--- src/rtl/cmd_dispatch_sched.sv ---
// Host command scheduler feeding two NTT engine cores.
// Each core gets its own FIFO plus output register; a halt drains both.
module cmd_dispatch_sched #(
    parameter int DEPTH = 4,
    parameter int CW    = 3
) (
    input  logic        clk,
    input  logic        rst_n,
    input  logic        in_valid,
    input  logic [63:0] in_cmd,
    output logic        in_ready,
    output logic        cmd_valid_0,
    output logic [7:0]  cmd_opcode_0,
    output logic [3:0]  cmd_slot_0,
    output logic [47:0] cmd_dma_addr_0,
    input  logic        engine_ready_0,
    output logic        cmd_valid_1,
    output logic [7:0]  cmd_opcode_1,
    output logic [3:0]  cmd_slot_1,
    output logic [47:0] cmd_dma_addr_1,
    input  logic        engine_ready_1,
    output logic [CW-1:0] q_count_0,
    output logic [CW-1:0] q_count_1,
    output logic        halted
);
    localparam int AW = $clog2(DEPTH);
    localparam int EW = 60;

    typedef enum logic [1:0] {
        S_RUN,
        S_DRAIN,
        S_HALTED
    } state_e;

    state_e state_q, state_d;

    logic [1:0]           vld_q;
    logic [1:0]           push, pop, fire, eng_rdy;
    logic [1:0][CW-1:0]   cnt_q, cnt_d;
    logic [1:0][AW-1:0]   rd_q, wr_q;
    logic [1:0][EW-1:0]   out_q;
    logic [EW-1:0]        mem_q [2][DEPTH];
    logic [EW-1:0]        entry;
    logic                 xfer_in, is_halt, idle;
    logic                 unused_bits;

    assign eng_rdy     = {engine_ready_1, engine_ready_0};
    assign entry       = {in_cmd[63:52], in_cmd[47:0]};
    assign is_halt     = (in_cmd[63:56] == 8'h00);
    assign unused_bits = ^in_cmd[51:49];

    // A full queue on either core stalls intake for both.
    assign in_ready = (state_q == S_RUN)
                   && (cnt_q[0] < CW'(DEPTH))
                   && (cnt_q[1] < CW'(DEPTH));
    assign xfer_in  = in_valid && in_ready;
    assign idle     = (cnt_q == '0) && (vld_q == '0);

    always_comb begin
        push  = '0;
        pop   = '0;
        fire  = '0;
        cnt_d = cnt_q;
        for (int c = 0; c < 2; c++) begin
            push[c]  = xfer_in && !is_halt && (in_cmd[48] == 1'(c));
            fire[c]  = vld_q[c] && eng_rdy[c];
            pop[c]   = (cnt_q[c] != '0) && (!vld_q[c] || fire[c]);
            cnt_d[c] = cnt_q[c] + CW'(push[c]) - CW'(pop[c]);
        end
    end

    always_comb begin
        state_d = state_q;
        unique case (state_q)
            S_RUN:    if (xfer_in && is_halt) state_d = S_DRAIN;
            S_DRAIN:  if (idle) state_d = S_HALTED;
            S_HALTED: state_d = S_HALTED;
            default:  state_d = S_RUN;
        endcase
    end

    always_ff @(posedge clk or negedge rst_n) begin
        if (!rst_n) begin
            state_q <= S_RUN;
            vld_q   <= '0;
            cnt_q   <= '0;
            rd_q    <= '0;
            wr_q    <= '0;
            out_q   <= '0;
        end else begin
            state_q <= state_d;
            cnt_q   <= cnt_d;
            for (int c = 0; c < 2; c++) begin
                if (push[c]) wr_q[c] <= wr_q[c] + AW'(1);
                if (pop[c]) begin
                    out_q[c] <= mem_q[c][rd_q[c]];
                    vld_q[c] <= 1'b1;
                    rd_q[c]  <= rd_q[c] + AW'(1);
                end else if (fire[c]) begin
                    vld_q[c] <= 1'b0;
                end
            end
        end
    end

    always_ff @(posedge clk) begin
        for (int c = 0; c < 2; c++) begin
            if (push[c]) mem_q[c][wr_q[c]] <= entry;
        end
    end

    assign cmd_valid_0    = vld_q[0];
    assign cmd_opcode_0   = out_q[0][59:52];
    assign cmd_slot_0     = out_q[0][51:48];
    assign cmd_dma_addr_0 = out_q[0][47:0];
    assign cmd_valid_1    = vld_q[1];
    assign cmd_opcode_1   = out_q[1][59:52];
    assign cmd_slot_1     = out_q[1][51:48];
    assign cmd_dma_addr_1 = out_q[1][47:0];
    assign q_count_0      = cnt_q[0];
    assign q_count_1      = cnt_q[1];
    assign halted         = (state_q == S_HALTED);

endmodule
--- config.mk ---
export PLATFORM = asap7
export DESIGN_NAME = cmd_dispatch_sched
export DESIGN_NICKNAME = d
export VERILOG_FILES = /design/src/rtl/cmd_dispatch_sched.sv
export SDC_FILE = /design/constraint.sdc
export NUM_CORES = 1
export LEC_CHECK = 0
export ABC_AREA = 1
export BUFFER_PORTS_ARGS = -buffer_cell BUFx4_ASAP7_75t_R
export CAP_MARGIN = 30
export CORE_ASPECT_RATIO = 1.5
export CORE_MARGIN = 1
export CORE_UTILIZATION = 40
export CORNER = BC
export CTS_BUF_LIST = BUFx16f_ASAP7_75t_R
export CTS_CLUSTER_DIAMETER = 25
export DETAILED_ROUTE_END_ITERATION = 16
export HOLD_SLACK_MARGIN = 6.0
export MAX_ROUTING_LAYER = M5
export SETUP_SLACK_MARGIN = 20.0
export SKIP_LAST_GASP = 1
export SLEW_MARGIN = 20
export SYNTH_ARGS = -nofsm -noshare
export SYNTH_HDL_FRONTEND = slang
export SYNTH_SLANG_ARGS = --single-unit
--- constraint.sdc ---
# times in ps, capacitances in fF
create_clock -name clk -period 315 [get_ports clk]
set_clock_uncertainty 15 [all_clocks]
set_input_delay 63 -clock clk [delete_from_list [all_inputs] [get_ports clk]]
set_output_delay 63 -clock clk [all_outputs]
set_load 2 [all_outputs]
==> run summary <==
Area after DPL - 457 um^2
Die outline area - 1190 um^2
Post-Route Utilization - 44.7%
Die Wd - 28.5 um
Setup TNS - 0 ps
NumNets Final - 3642
WP data arrival - 317 ps
Antenna diodes - 0
Yosys reg bits - 618
CTS Sinks - 618
Total number of vias - 28.0k
Finish-stage setup viols - 0
Fmax - 3560 MHz
WL M3 - 5040 um
Avg Cell Area, Syn - 0.128 um^2
Crit Path Max Fanout - 55
Hold Path End - vld_q[1]
Status - completed
Most numerous cell in the Yosys netlist - INVx1
FF+latch area - 192 um^2
MaxCap Viol Count - 0
Largest net degree at the start of global routing - 159
Hold Path Stages - 4
Final slew viol count - 0
Period utilisation layout - 89.2%
WHS - 17.0 ps
Die Height - 41.8 um
# H-tree levels - 1
Reg2Reg Capture Point - mem_q[0][375]
Initial DRT Pass Iterations - 4
Area of the mapped netlist - 423 um^2
Num rows - 147
Cts bufs inserted - 31
Top cells by area, synth - DFFHQNx1, DFFASRHQNx1, OAI21x1, NAND2x1, OA21x2
GP Congestion - 0.586
R2R Path Start - state_q[0]
Worst slew margin - 28.6%
Share of the synthesized area in the top cell type - 33.1%
Fin cells - 3964
Worst hold-check path type - input port to flip-flop
Endpoints failing hold - 0
Yosys warnings - 1
R2R setup slack - 34 ps
Ys flop type - DFFHQNx1
Worst r2r path cells - 9
CP endpoint kind - flip-flop
Vias in the first global route - 24.5k
Most common library cells after synthesis - INVx1, NAND2x1, DFFHQNx1, OAI21x1, OA21x2
CTS tree - done
Dpl hpwl - 6470 um
Hold_sp - engine_ready_1
Vias per cell - 7.06
Post-synthesis cell type count - 25
Filler cell count - 5321
Design area - 471 um^2
# IOs - 199
Critical path type - flip-flop to flip-flop
Reg clk slew, reported paths - 16 ps
Antenna Nets Post-Route - 0
Drt total wl - 9790 um
Tightest Pin Transition - 228 ps
Layout cell share with drive strength beyond 1 - 22.1%
Clock Latency Late Sink - 68 ps
DR WL M4 - 629 um
Root buffer cell - BUFx16f
Drt initial violations - 532
P per Cell Area - 34200 nW/um^2
CP Launch Type - flip-flop
Cells after Synth - 3305
Pleak - 264 nW
DRC Markers - 0
Total GRT Usage - 12.5%
WL/cell - 2.47 um
Cells after DPL - 3893
First-pass GRT wire length - 14500 um
Worst Path Required - 351 ps
Area leader, netlist - DFFHQNx1
Async SR Flop Fraction - 22.3%
Core Region - 1050 um^2
Syn-to-layout area delta - 11.3%
Register area share after synthesis - 45.5%
CTS resizes - 0
Max IR drop VDD - 13600 uV
Initial Util - 40.2%
Total grt overflow - 0
Input/output buffers - 195
RSZ-0062 raised after global routing - no
Tmin final - 281 ps
Multi-input gate area - 188 um^2
CTS Buffer Depth - 3
Wire length on M2 - 4010 um
-- state kept, by name, summed over array words and instances (netlist names) --
signal	flops
cmd_slot_1	4
cmd_dma_addr_0	48
rd_q	4
cmd_dma_addr_1	48
vld_q	2
q_count_0	3
cmd_opcode_0	8
wr_q	4
cmd_opcode_1	8
cmd_slot_0	4
mem_q	480
state_q	2
q_count_1	3
-- kinds of logic (layout without fill, tap and decap cells) --
family	count (synthesis)	count (layout)	share of synthesized area, %
flops	618	618	45.5
other cells	1	138	0.0103
xor+xnor	6	6	0.228
simple gates	819	819	17.5
buf+inv	817	971	10.1
compound gates	1040	1040	26.6
fa+ha+maj	4	4	0.159
-- report_power, final --
part           total [mW]  switching (mW)  leakage [nW]  internal [mW]
clock                2.03            1.06          11.4          0.963
combinational        7.98            4.22           162           3.76
sequential           6.09           0.571          90.7           5.52
total                16.1            5.86           264           10.2
-- cell type report --
cell class              count  share of cell area (%)
repair buffers            329                    7.58
clock buffers              32                    2.18
multi-input cells        1869                    40.0
clock inverters            26                   0.384
inverters                 584                    5.44
flip-flops and latches    618                    40.9
tie cells                 138                    1.28
well taps                 368                    2.28
-- per-stage QoR --
step                setup slack [ps]  power [mW]
finish                          34.0        16.1
global route                    25.1        16.7
CTS                             39.7        16.2
detailed placement              27.9        14.2
global placement                27.6        14.1
floorplan                       60.3        12.8
-- routing by layer --
layer	part of all wire, %	vias to the layer above	global-route usage [%]
M5	1.2	0	1.04
M7	0	-	-
M3	51	1101	20.9
M6	0	0	-
M2	41	15867	23.2
M1	-	10928	-
M4	6.4	105	1.30
-- repair_timing --
action,in CTS,in global routing
hold buffers,6,0
endpoints found under the setup margin,0,15
setup buffers,0,7
endpoints found under the hold margin,14,0
-- worst max-delay path by stage --
stage	depth (start not counted)	slack, ps	to	from
floorplan	10	60	mem_q[0][38]	in_cmd[62]
global placement	10	28	mem_q[0][461]	in_cmd[63]
detailed placement	10	28	mem_q[0][459]	in_cmd[63]
CTS	10	40	mem_q[0][467]	state_q[0]
global route	9	25	mem_q[0][403]	state_q[0]
finish	9	34	mem_q[0][375]	state_q[0]
-- cell usage in the layout (no fill, tap or decap), drive strengths merged --
cell type	synthesis	layout
INV	584	609
NAND2	526	526
DFFHQN	480	480
OAI21	420	420
BUF	233	361
OA21	303	303
AO21	225	225
DFFASRHQN	138	138
TIEHI	1	138
OR4	106	106
NOR2	106	106
AND2	73	73
AO221	68	68
OA211	21	21
XOR2	6	6
NAND3	5	5
OR2	2	2
AOI21	2	2
MAJ	2	2
FA	2	2
NOR3	1	1
AO22	1	1
CKINVDC	0	1
-- worst max-delay path, stage by stage (launching register included) --
cell	delay, ps
DFFASRHQNx1	49
NAND2x1	20
NOR3x1	16
OAI21x1	15
BUFx3	21
NOR2x2	15
NAND2x2	26
BUFx24	29
NAND2x1	15
OAI21x1	8
Power figures use the tool's default switching activity.
